**src/rtl/serial_add_ctrl_if.sv**
```systemverilog
// Handshake and fulladder bus of the bit-serial add/subtract sequencer.
// The slave side is the sequencer; the master side is the CPU control unit together with the fulladder.
interface serial_add_ctrl_if #(parameter int WIDTH = 10);
  logic             start;
  logic             op;
  logic [WIDTH-1:0] a;
  logic [WIDTH-1:0] b;
  logic             ready;
  logic             busy;
  logic             done;
  logic [WIDTH-1:0] result;
  logic             cout;
  logic             overflow;
  logic             fa_a;
  logic             fa_b;
  logic             fa_cin;
  logic             fa_sum;
  logic             fa_cout;

  modport slave (
    input  start, op, a, b, fa_sum, fa_cout,
    output ready, busy, done, result, cout, overflow, fa_a, fa_b, fa_cin
  );

  modport master (
    output start, op, a, b, fa_sum, fa_cout,
    input  ready, busy, done, result, cout, overflow, fa_a, fa_b, fa_cin
  );
endinterface

```
**src/rtl/serial_add_ctrl.sv**
```systemverilog
// Bit-serial add/subtract sequencer: streams operand bits LSB-first through an external fulladder,
// keeps the carry in a flop and assembles the result over WIDTH cycles.
module serial_add_ctrl #(
  parameter int WIDTH = 10
) (
  input  logic              clk,
  input  logic              rst_n,
  serial_add_ctrl_if.slave  bus
);
  localparam int CW = $clog2(WIDTH);

  typedef enum logic [1:0] {S_IDLE = 2'd0, S_RUN = 2'd1, S_DONE = 2'd2} state_t;

  state_t           state_q, state_d;
  logic [WIDTH-1:0] a_sh_q, b_sh_q, result_q;
  logic [CW-1:0]    cnt_q;
  logic             carry_q, cout_q, ovf_q;
  logic             accept, last_bit;
  logic             ready_o, busy_o, done_o, fa_a_o, fa_b_o, fa_cin_o;

  assign accept   = (state_q == S_IDLE) && bus.start;
  assign last_bit = (state_q == S_RUN) && (cnt_q == CW'(WIDTH - 1));

  always_ff @(posedge clk or negedge rst_n) begin
    if (!rst_n) state_q <= S_IDLE;
    else        state_q <= state_d;
  end

  always_comb begin
    state_d = state_q;
    case (state_q)
      S_IDLE:  if (bus.start) state_d = S_RUN;
      S_RUN:   if (last_bit)  state_d = S_DONE;
      S_DONE:  state_d = S_IDLE;
      default: state_d = S_IDLE;
    endcase
  end

  // Fulladder inputs are forced low outside RUN so the shared adder sees quiet lines.
  always_comb begin
    ready_o  = 1'b0;
    busy_o   = 1'b0;
    done_o   = 1'b0;
    fa_a_o   = 1'b0;
    fa_b_o   = 1'b0;
    fa_cin_o = 1'b0;
    case (state_q)
      S_IDLE: ready_o = 1'b1;
      S_RUN: begin
        busy_o   = 1'b1;
        fa_a_o   = a_sh_q[0];
        fa_b_o   = b_sh_q[0];
        fa_cin_o = carry_q;
      end
      S_DONE:  done_o = 1'b1;
      default: ;
    endcase
  end

  // Subtraction is a + ~b + 1: B is inverted on accept and the carry seeded with 1.
  always_ff @(posedge clk or negedge rst_n) begin
    if (!rst_n) begin
      a_sh_q   <= '0;
      b_sh_q   <= '0;
      result_q <= '0;
      cnt_q    <= '0;
      carry_q  <= 1'b0;
      cout_q   <= 1'b0;
      ovf_q    <= 1'b0;
    end else if (accept) begin
      a_sh_q  <= bus.a;
      b_sh_q  <= bus.op ? ~bus.b : bus.b;
      carry_q <= bus.op;
      cnt_q   <= '0;
    end else if (state_q == S_RUN) begin
      result_q <= {bus.fa_sum, result_q[WIDTH-1:1]};
      a_sh_q   <= a_sh_q >> 1;
      b_sh_q   <= b_sh_q >> 1;
      carry_q  <= bus.fa_cout;
      cnt_q    <= cnt_q + 1'b1;
      if (last_bit) begin
        cout_q <= bus.fa_cout;
        ovf_q  <= carry_q ^ bus.fa_cout;
      end
    end
  end

  assign bus.ready    = ready_o;
  assign bus.busy     = busy_o;
  assign bus.done     = done_o;
  assign bus.fa_a     = fa_a_o;
  assign bus.fa_b     = fa_b_o;
  assign bus.fa_cin   = fa_cin_o;
  assign bus.result   = result_q;
  assign bus.cout     = cout_q;
  assign bus.overflow = ovf_q;
endmodule

```
**src/flat_wrapper.sv**
```systemverilog
// flat-port wrapper written by rule: the top's interface ports become plain ports
module serial_add_ctrl_flat 
#(
  parameter int WIDTH = 10
)
  (clk, rst_n, bus_start, bus_op, bus_a, bus_b, bus_fa_sum, bus_fa_cout, bus_ready, bus_busy, bus_done, bus_result, bus_cout, bus_overflow, bus_fa_a, bus_fa_b, bus_fa_cin);
  serial_add_ctrl_if #(.WIDTH(WIDTH)) bus_i ();
  input  logic clk;
  input  logic rst_n;
  input wire logic [$bits(bus_i.start)-1:0] bus_start;
  input wire logic [$bits(bus_i.op)-1:0] bus_op;
  input wire logic [$bits(bus_i.a)-1:0] bus_a;
  input wire logic [$bits(bus_i.b)-1:0] bus_b;
  input wire logic [$bits(bus_i.fa_sum)-1:0] bus_fa_sum;
  input wire logic [$bits(bus_i.fa_cout)-1:0] bus_fa_cout;
  output wire logic [$bits(bus_i.ready)-1:0] bus_ready;
  output wire logic [$bits(bus_i.busy)-1:0] bus_busy;
  output wire logic [$bits(bus_i.done)-1:0] bus_done;
  output wire logic [$bits(bus_i.result)-1:0] bus_result;
  output wire logic [$bits(bus_i.cout)-1:0] bus_cout;
  output wire logic [$bits(bus_i.overflow)-1:0] bus_overflow;
  output wire logic [$bits(bus_i.fa_a)-1:0] bus_fa_a;
  output wire logic [$bits(bus_i.fa_b)-1:0] bus_fa_b;
  output wire logic [$bits(bus_i.fa_cin)-1:0] bus_fa_cin;
  assign bus_i.start = bus_start;
  assign bus_i.op = bus_op;
  assign bus_i.a = bus_a;
  assign bus_i.b = bus_b;
  assign bus_i.fa_sum = bus_fa_sum;
  assign bus_i.fa_cout = bus_fa_cout;
  assign bus_ready = bus_i.ready;
  assign bus_busy = bus_i.busy;
  assign bus_done = bus_i.done;
  assign bus_result = bus_i.result;
  assign bus_cout = bus_i.cout;
  assign bus_overflow = bus_i.overflow;
  assign bus_fa_a = bus_i.fa_a;
  assign bus_fa_b = bus_i.fa_b;
  assign bus_fa_cin = bus_i.fa_cin;
  serial_add_ctrl #(.WIDTH(WIDTH)) u_core (.clk(clk), .rst_n(rst_n), .bus(bus_i));
endmodule
```
**config.mk**
```make
export PLATFORM = ihp-sg13g2
export DESIGN_NAME = serial_add_ctrl_flat
export DESIGN_NICKNAME = d
export VERILOG_FILES = /design/src/rtl/serial_add_ctrl_if.sv /design/src/rtl/serial_add_ctrl.sv /design/src/flat_wrapper.sv
export SDC_FILE = /design/constraint.sdc
export NUM_CORES = 1
export LEC_CHECK = 0
export ABC_AREA = 1
export BUFFER_PORTS_ARGS = -buffer_cell sg13g2_buf_2
export CAP_MARGIN = 20
export CORE_AREA = 22 22 107 110
export CTS_CLUSTER_DIAMETER = 120
export DETAILED_ROUTE_END_ITERATION = 10
export DIE_AREA = 0 0 129 132
export GPL_ROUTABILITY_DRIVEN = 0
export HOLD_SLACK_MARGIN = 0.15
export PLACE_DENSITY = 0.93
export SLEW_MARGIN = 30
export SYNTH_ARGS = -nofsm -noshare
export SYNTH_HDL_FRONTEND = slang
export SYNTH_SLANG_ARGS = --single-unit
export TNS_END_PERCENT = 100
```
**constraint.sdc**
```tcl
create_clock -name clk -period 2.05 [get_ports clk]
set_input_delay 0.1025 -clock clk [delete_from_list [all_inputs] [get_ports clk]]
set_output_delay 0.1025 -clock clk [all_outputs]
set_load 0.05 [all_outputs]
```
# After elaboration in Yosys (flattened, before gate mapping)
# Cells that the tools add are included.
# op_classes
n_mul	0
n_eq_ne	5
n_lt_le_gt_ge	0
shift	0
n_div	0
mux	18
n_reduce_logical	7
addsub	1
n_bitwise	3
# ops
cell	n
$mux 10	5
$not 10->10	1
$mux 1	8
$mux 4	2
$add 4x1->4 const B	1
$eq 4x4->1 const B	1
$mux 2	2
$pmux 2 s2	1
$reduce_and 2->1	2
$reduce_and 3->1	1
$eq 2x1->1 const B	1
$eq 2x2->1 const B	1
$logic_and 1x1->1	2
$logic_not 2->1	1
$ne 2x1->1 const B	1
$ne 2x2->1 const B	1
$reduce_bool 2->1	1
$not 1->1	1
$xor 1x1->1	1
# word_totals
regBits	39
memories	0
out_inout_bits	18
input_bits	26
mem_bits_rw	0
latchBits	0
rom_bits	0

# Logic depth before layout (Yosys ltp)
# Gate-level depths: netlist (run 1).
# logic_depth
depth_word	4
ltp_mapped	7
mapped_depth_nobuf	6

# Worst setup path after synthesis (run 1)
# No wires, ideal clock.
# synth_path
kind	register -> output
startpoint	reg u_core.state_q[0]
endpoint	out bus_fa_a
setup_slack_ns	1.037
n_path_buf	2
t_required_ns	1.947
arrival_ns	0.910
stages_incl_launch_ff	5
path_cell_list	dfrbpq_1 -> buf_8 -> nand2_2 -> buf_4 -> nor2b_1
# synth_via
elab_chain_cells	2
# synth_lines
item	line	rtl
from (decl)	serial_add_ctrl.sv:14	state_t state_q, state_d;
from (signal assigned)	serial_add_ctrl.sv:26	else state_q <= state_d;
$eq 2x1->1	serial_add_ctrl.sv:47	case (state_q)
$mux 1	serial_add_ctrl.sv:47	
to (decl)	flat_wrapper.sv:22	output wire logic [$bits(bus_i.fa_a)-1:0] bus_fa_a;
# Every way passes these cells.

# Worst setup path after layout (run 1)
# layout_path
startpoint	reg u_core.state_q[0]
endpoint	reg u_core.a_sh_q[4]
# layout_via
elab_chain_cells	3
word_cells_on_any_way	5
classes_between	eq/ne (1); mux (1); reduce/logical (3)
# layout_lines
item	line	rtl
$logic_not 2->1	serial_add_ctrl.sv:21	assign accept = (state_q == S_IDLE) && bus.start;
$logic_and 1x1->1	serial_add_ctrl.sv:21	
$mux 10 / $reduce_bool 2->1 (equally long branches)	-	
to (signal assigned)	serial_add_ctrl.sv:71	a_sh_q <= bus.a;
to (signal assigned)	serial_add_ctrl.sv:77	a_sh_q <= a_sh_q >> 1;
to (decl)	serial_add_ctrl.sv:15	logic [WIDTH-1:0] a_sh_q, b_sh_q, result_q;
# Several ways; a longest one is shown, not always the timed one.
# A chain may end at the register's enable or synchronous reset.

==> flow_summary.yaml, run 1 <==
outcome:
  status: "completed"
floorplanning:
  die_y_um: 132
  die-area_um2: 17000
  start_util_pct: 53.7
  fp.dieW_um: 129
  fp-row-count: 23
  pin_count: 44
  taps: 0
  core_area_um2: 7340
critical_path:
  critPathMaxFanout: 8
  cp.required_ps: 2160
  slowest_delay_ps: 270
  crit_path_cell_trace: "inv_4 > nor2_2 > buf_1 > buf_1 > nand2_1 > nand2_1 > nand2_1 > nand2_2"
  cpMostUsedCell: "nand2_1"
  crit_slowest_cell: "dfrbpq_1"
  cp-end-kind: "flip-flop"
  path_class: "reg2reg"
  start_kind: "flip-flop"
  arrival_ps: 1300
pwr:
  seqPwrFrac_pct: 51.3
  power_frac_clock_pct: 10.1
  p_leak_uw: 0.200
  combPwrFrac_pct: 38.6
  p_sw_share_pct: 34.7
  ir_drop_v: 0.00616
  power.internal_uw: 2130
  power_density_nw_per_um2: 695
  p_sw_uw: 1130
layout:
  antenna_cells: 0
  final_cells: 326
  areaGrowthSynthToFinish_pct: 19.0
  fillers: 367
  drive_gt1_share_pct: 35.3
  seq_area_um2: 1910
  nets: 353
  multiInputGateArea_um2: 1730
  fin_util_pct: 63.9
clocking:
  clockBufferDepth: 2
  cts_resized: 0
  cts_tree: "done"
  numCtsBuffers: 9
  clk-insertion-delay-late_ps: 220
  cts_max_level: 3
  cts.clk_slew.worst_paths_ps: 40
  cts.sinks: 39
  clockRootBuffer: "buf_4"
sta:
  clock-skew-final_ps: 3.92
  drv_fanout: 0
  relSlewSlack_pct: 90.2
  fin_crit_sh_pct: 58.4
  tightest_slew_ps: 246
  slew_viol_final: 0
  setup_tns_ps: 0
  setup_viol: 0
  rsz0062_at_grt: "false"
  hold_viol: 0
  fmax_ghz: 0.836
  min_period_ps: 1200
hold_path:
  hold_class: "in2reg"
logic_synthesis:
  syn_area_um2: 3940
  syn_area_per_cell_um2: 16.0
  synth-seq-area-share_pct: 48.4
  synth-seq-cells: 39
  synthCells: 246
  synth-warning-count: 1
  ys_types: 19
  syn-num-nets: 272
place:
  dp.cells: 298
  numPortBuffers: 43
  hpwl_um: 5420
global_route:
  grt_first_pass_wirelength_um: 11300
  grtUsageTotal_pct: 6.11
  grt_pass1_vias: 1792
  grt_max_degree: 9
  antenna_found_initial: 0
  grt.overflow.total: 0
flow_run:
  cap_violations: 0
routing:
  viasPerCell: 5.34
  drtIter0Drc: 99
  firstDrtPassIters: 4
  vias: 1742
  ant_nets: 0
  avgRoutedWirePerCell_um: 21.9
  drc_errors: 0
  routed_wirelength_um: 7150
layout make-up:
type,instances,area share (%)
Clock buffer,9,2.78
Clock inverter,1,0.116
Sequential cell,39,40.7
Inverter,13,1.74
Multi-Input combinational cell,183,37.0
Timing Repair Buffer,81,17.7
power groups by stage:
stage	Clock, µW	Combinational, µW	Sequential (µW)
after detailed placement	0	1240	1680
after floorplan	0	885	1810
final	330	1260	1670
after CTS	340	1260	1670
after global placement	0	1190	1670
after global routing	366	1370	1700
Yosys cell counts:
master,n,area [µm²]
nand3_1,12,109
nor2b_1,10,90.7
nand2_1,52,377
buf_8,7,165
inv_4,2,21.8
nor3_2,1,16.3
nand2_2,56,610
dfrbpq_1,39,1910
mux2_1,2,36.3
buf_4,3,43.5
xnor2_1,9,131
nor2_2,4,43.5
o21ai_1,13,118
xor2_1,1,14.5
nand2b_1,9,81.6
buf_2,1,9.07
nor2_1,11,79.8
inv_1,11,59.9
a21oi_1,3,27.2
layer usage:
| metal | up-vias | wire [µm] | GRT usage [%] |
|---|---|---|---|
| Metal5 | - | 0 | 0 |
| Metal4 | 0 | 136 | 0 |
| Metal3 | 31 | 2710 | 8.24 |
| Metal2 | 760 | 4310 | 17.2 |
| Metal1 | 951 | - | - |
worst max-delay path: cells and delay by family, from the launching register on:
family	cells	cell delay, ps
DFF	1	270
buffers and inverters	3	440
and+or+nand+nor	5	360
path summary, 6_finish.rpt:
path | start | endpoint | slack (ps) | cells past startpoint
max in group asynchronous | rst_n | u_core.a_sh_q[2] | 990 | 4
min in group asynchronous | rst_n | u_core.bus.result[3] | 500 | 2
max reg2reg | u_core.state_q[0] | u_core.a_sh_q[4] | 850 | 8
max | u_core.state_q[0] | u_core.a_sh_q[4] | 850 | 8
min reg2reg | u_core.a_sh_q[4] | u_core.a_sh_q[4] | 300 | 2
min | bus_b[7] | u_core.b_sh_q[7] | 170 | 5
cell families after synthesis:
logic type | Yosys count | synth area share (%)
AOI/OAI and AO/OA | 16 | 3.68
xor gates and xnor gates | 10 | 3.68
buffers and inverters | 24 | 7.59
DFF | 39 | 48.4
muxes | 2 | 0.920
and+or+nand+nor | 155 | 35.7
layout by cell type (no fill, tap or decap):
cell	Yosys	layout
buf_4	3	9
nor3_2	1	1
mux2_1	2	2
dlygate4sd3_1	0	18
nor2_2	4	4
nor2b_1	10	10
dfrbpq_1	39	39
inv_4	2	2
nor2_1	11	11
o21ai_1	13	13
nand2_2	56	56
xnor2_1	9	9
a21oi_1	3	3
xor2_1	1	1
inv_1	11	12
buf_1	0	20
nand3_1	12	12
buf_2	1	43
nand2b_1	9	9
nand2_1	52	52
flip-flops by register name, indices dropped and copies added (netlist names):
| register | cells |
|---|---|
| u_core.a_sh_q | 10 |
| u_core.bus.result | 10 |
| u_core.carry_q | 1 |
| u_core.state_q | 2 |
| u_core.bus.cout | 1 |
| u_core.cnt_q | 4 |
| u_core.b_sh_q | 10 |
| u_core.bus.overflow | 1 |
through the flow:
step	hold slack [ps]	setup WS, ps	total power, µW	cell area [µm²]
CTS	153	849	3280	4690
global route	153	767	3440	4690
global placement	280	950	2860	4260
finish	168	854	3260	4690
detailed placement	286	879	2920	4260
floorplan	200	1040	2690	3940
repair_timing:
item,CTS,global route
hold endpoints to repair,24,0
setup buffers,0,0
hold buffers,18,0
Power figures use the tool's default switching activity.
==> run 2: changes to the inputs <==
clock period = 1.2 ns   (was 2.05 ns; I/O delays follow)
==> flow_summary.yaml, run 2 (synthesis results as in run 1) <==
global_route:
  grt_first_pass_wirelength_um: 11900
  antenna_found_initial: 0
  grt_pass1_vias: 1915
  grt.overflow.total: 0
  grt_max_degree: 9
  grtUsageTotal_pct: 6.36
layout:
  drive_gt1_share_pct: 36.1
  areaGrowthSynthToFinish_pct: 23.5
  antenna_cells: 0
  nets: 365
  final_common_cell: "nand2_2"
  final_cell_mix: "56 x nand2_2, 52 x nand2_1, 46 x buf_2"
routing:
  firstDrtPassIters: 4
  drtIter0Drc: 123
  vias: 1826
  ant_nets: 0
  viasPerCell: 5.40
  drc_errors: 0
  avgRoutedWirePerCell_um: 22.3
  routed_wirelength_um: 7550
  wl_metal4_um: 324
  wl_metal3_um: 2900
  wl_metal2_um: 4320
critical_path:
  slowest_delay_ps: 350
  cp-end-kind: "flip-flop"
  cp.required_ps: 1310
  crit_family: "buffers and inverters"
  crit_path_cell_trace: "dlygate4sd3_1 > buf_2 > inv_1 > nor3_2 > buf_2 > buf_1 > nand2b_1 > nand2_2 > nand2_2"
  path_class: "in2reg"
  critPathMaxFanout: 8
  arrival_ps: 1180
  worstPathBufferInverterCount: 5
  start_kind: "primary input"
  crit_slowest_cell: "dlygate4sd3_1"
sta:
  tightest_slew_ps: 265
  relSlewSlack_pct: 89.4
  hold_viol: 0
  fin_hold_ws_ps: 169
  clock-skew-final_ps: 5.94
  drv_fanout: 0
  fmax_ghz: 0.939
  min_period_ps: 1070
  setup_viol: 0
  setup_tns_ps: 0
  fin_crit_sh_pct: 88.8
  rsz0062_at_grt: "false"
  slew_viol_final: 0
clocking:
  numCtsBuffers: 9
  cts.clk_slew.worst_paths_ps: 40
  clockBufferDepth: 2
  cts_max_level: 3
  clk-insertion-delay-late_ps: 220
  cts.sinks: 39
  clockRootBuffer: "buf_4"
  cts_tree: "done"
outcome:
  status: "completed"
hold_path:
  hold_class: "in2reg"
place:
  numPortBuffers: 43
  hpwl_um: 5510
floorplanning:
  core_area_um2: 7340
  start_util_pct: 53.7
  pin_count: 44
  fp.dieW_um: 129
  die-area_um2: 17000
  taps: 0
  die_y_um: 132
  fp-row-count: 23
flow_run:
  cap_violations: 0
pwr:
  power_density_nw_per_um2: 1170
  p_leak_uw: 0.195
  ir_drop_v: 0.00792
## run 2: changes by cell type in the layout (fill, tap and decap cells not counted)
cell,delta
buf_2,+3
buf_4,+2
buf_8,+1
dfrbpq_1,-1
dfrbpq_2,+1
dlygate4sd3_1,+6
## run 2: layer usage
layer | GRT usage, % | share of wire, %
Metal2 | 17.8 | 57
Metal3 | 8.69 | 38
Metal4 | 0 | 4.3
Metal5 | 0 | 0
## run 2: power breakdown
part | internal [µW] | total [µW] | switching, µW
Combinational | 856 | 2270 | 1410
Sequential | 2590 | 2870 | 276
Clock | 277 | 562 | 285
Total | 3720 | 5700 | 1970
## run 2: worst min-delay path, stage by stage
cell and delay, ps:
buf_2 50, xnor2_1 80, nor2_1 40, nor2b_1 70
nand2_2 50
## run 2: worst paths after layout
path | start | to | slack, ps | cells after the start
max | bus_start | u_core.a_sh_q[8] | 130 | 9
min | bus_b[6] | u_core.b_sh_q[6] | 170 | 5
max reg2reg | u_core.state_q[1] | u_core.b_sh_q[0] | 150 | 6
min reg2reg | u_core.a_sh_q[2] | u_core.a_sh_q[2] | 300 | 2
max in group asynchronous | rst_n | u_core.bus.result[3] | 340 | 4
min in group asynchronous | rst_n | u_core.b_sh_q[2] | 440 | 2
## run 2: repair_timing
action | in CTS | in global routing
setup buffers | 0 | 2
pin swaps | 0 | 1
setup endpoints to repair | 1 | 1
hold buffers | 24 | 0
hold endpoints to repair | 26 | 0
gates resized for setup | 2 | 1
## run 2: metrics by stage
step	power, µW	util, %	setup slack [ps]	area (µm²)	cells
after floorplan	4600	-	230	3940	246
after global placement	4970	58.8	234	4320	302
after detailed placement	5060	58.8	205	4320	302
after CTS	5680	66.1	36.4	4860	336
after global routing	5990	66.3	42.8	4870	338
final	5700	66.3	135	4870	338
## run 2: layout make-up
| cell class | count | area, µm² |
|---|---|---|
| timing repair buffer | 93 | 1010 |
| sequential | 39 | 1910 |
| clock buffer | 9 | 131 |
| multi-input combinational | 183 | 1730 |
| inverter | 13 | 81.6 |
| clock inverter | 1 | 5.44 |
| fill | 342 | 2470 |
==> run 3: changes to the inputs <==
CELL_PAD_IN_SITES_DETAIL_PLACEMENT = 1   (was unset)
CELL_PAD_IN_SITES_GLOBAL_PLACEMENT = 2   (was unset)
CORE_AREA = 22 22 128 131   (was 22 22 107 110)
DIE_AREA = 0 0 150 153   (was 0 0 129 132)
PLACE_DENSITY = 0.91   (was 0.93)
==> flow_summary.yaml, run 3 (synthesis results as in run 1) <==
sta:
  hold_viol: 0
  fmax_ghz: 0.904
  relSlewSlack_pct: 90.9
  min_period_ps: 1110
  fin_crit_sh_pct: 92.2
  rsz0062_at_grt: "false"
  slew_viol_final: 0
  clock-skew-final_ps: 5.52
  setup_tns_ps: 0
  drv_fanout: 0
  tightest_slew_ps: 227
  setup_viol: 0
critical_path:
  cpMostUsedCell: "buf_2"
  path_class: "reg2out"
  cp-end-kind: "output pin"
  critPathMaxFanout: 8
  cp_num_cells: 4
  crit_path_cell_trace: "nor2_2 > buf_8 > buf_2 > buf_2"
  reg2reg_depth: 6
  start_kind: "flip-flop"
  cp.required_ps: 1140
  worstPathBufferInverterCount: 3
  arrival_ps: 1050
  slowest_delay_ps: 240
  crit_slowest_cell: "dfrbpq_1"
  crit_family: "buffers and inverters"
clocking:
  postCtsSetupBuffers: 0
  cts.sinks: 39
  clockRootBuffer: "buf_4"
  clockBufferDepth: 2
  clk-insertion-delay-late_ps: 230
  cts_max_level: 3
  cts.clk_slew.worst_paths_ps: 40
  cts_tree: "done"
  numCtsBuffers: 9
global_route:
  grt_first_pass_wirelength_um: 12500
  antenna_found_initial: 0
  grt.overflow.total: 0
  grt_pass1_vias: 2003
  grtUsageTotal_pct: 4.92
  grt_max_degree: 9
flow_run:
  cap_violations: 0
place:
  dp.cells: 300
  numPortBuffers: 43
  hpwl_um: 6020
pwr:
  ir_drop_v: 0.0310
  power_density_nw_per_um2: 1160
  p_leak_uw: 0.398
routing:
  vias: 1757
  viasPerCell: 5.24
  ant_nets: 0
  drtIter0Drc: 46
  routed_wirelength_um: 7830
  firstDrtPassIters: 4
  drc_errors: 0
  avgRoutedWirePerCell_um: 23.4
layout:
  antenna_cells: 0
  areaGrowthSynthToFinish_pct: 23.5
  final_common_cell: "nand2_2"
  nets: 362
  final_cells: 335
  drive_gt1_share_pct: 37.3
  final_cell_mix: "56 x nand2_2, 52 x nand2_1, 48 x buf_2"
floorplanning:
  start_util_pct: 35.3
  die_y_um: 153
  fp.dieW_um: 150
  pin_count: 44
  die-area_um2: 23000
  core_area_um2: 11200
  fp-row-count: 28
  taps: 0
hold_path:
  hold_class: "reg2reg"
  hold_depth: 2
outcome:
  status: "completed"
## run 3: what timing repair did
item                                    CTS  global route
endpoints found under the setup margin    0             1
resized for setup                         0             1
endpoints found under the hold margin    30             0
hold buffers                             25             0
## run 3: layout make-up
class / instances / area, µm²
fillers: 777 / 6310
flip-flops and latches: 39 / 1910
multi-input cells: 183 / 1730
repair buffers: 90 / 1010
clock buffers: 9 / 131
inverters: 13 / 81.6
clock inverters: 1 / 5.44
## run 3: report_power, final
group / internal, µW / switching, µW / total [µW]
clock network: 277 / 297 / 575
registers: 2590 / 275 / 2860
logic: 846 / 1380 / 2230
## run 3: final timing paths
| kind | start | to | slack, ps |
|---|---|---|---|
| min in group asynchronous | rst_n | u_core.a_sh_q[5] | 450 |
| max in group asynchronous | rst_n | u_core.bus.result[1] | 360 |
| setup reg to reg | u_core.state_q[1] | u_core.a_sh_q[5] | 180 |
| setup / recovery | u_core.state_q[1] | bus_busy | 90 |
| hold reg to reg | u_core.bus.cout | u_core.bus.cout | 290 |
| hold / removal | u_core.bus.cout | u_core.bus.cout | 290 |
## run 3: per-layer routing
metal	global-route usage [%]	routed length [µm]	vias to the layer above
Metal3	7.93	3440	4
Metal5	0	0	-
Metal1	-	-	971
Metal2	12.2	4390	782
Metal4	0	7	0
## run 3: worst reg2reg max path: stages (launching register included)
cell,delay [ps]
dfrbpq_1,240
nor3_2,150
buf_2,130
buf_1,170
nand2b_1,120
nand2_2,60
nand2_2,40
## run 3: through the flow
step	util, %	power (µW)	hold slack (ps)	worst slack (ps)	area (µm²)
2_1_floorplan	-	4600	157	230	3940
3_3_place_gp	38.7	5030	250	213	4320
3_5_place_dp	38.7	5090	248	166	4320
4_1_cts	43.6	5720	299	30.9	4870
5_1_grt	43.6	6010	307	4.20	4870
6_report	43.6	5670	293	94.0	4870
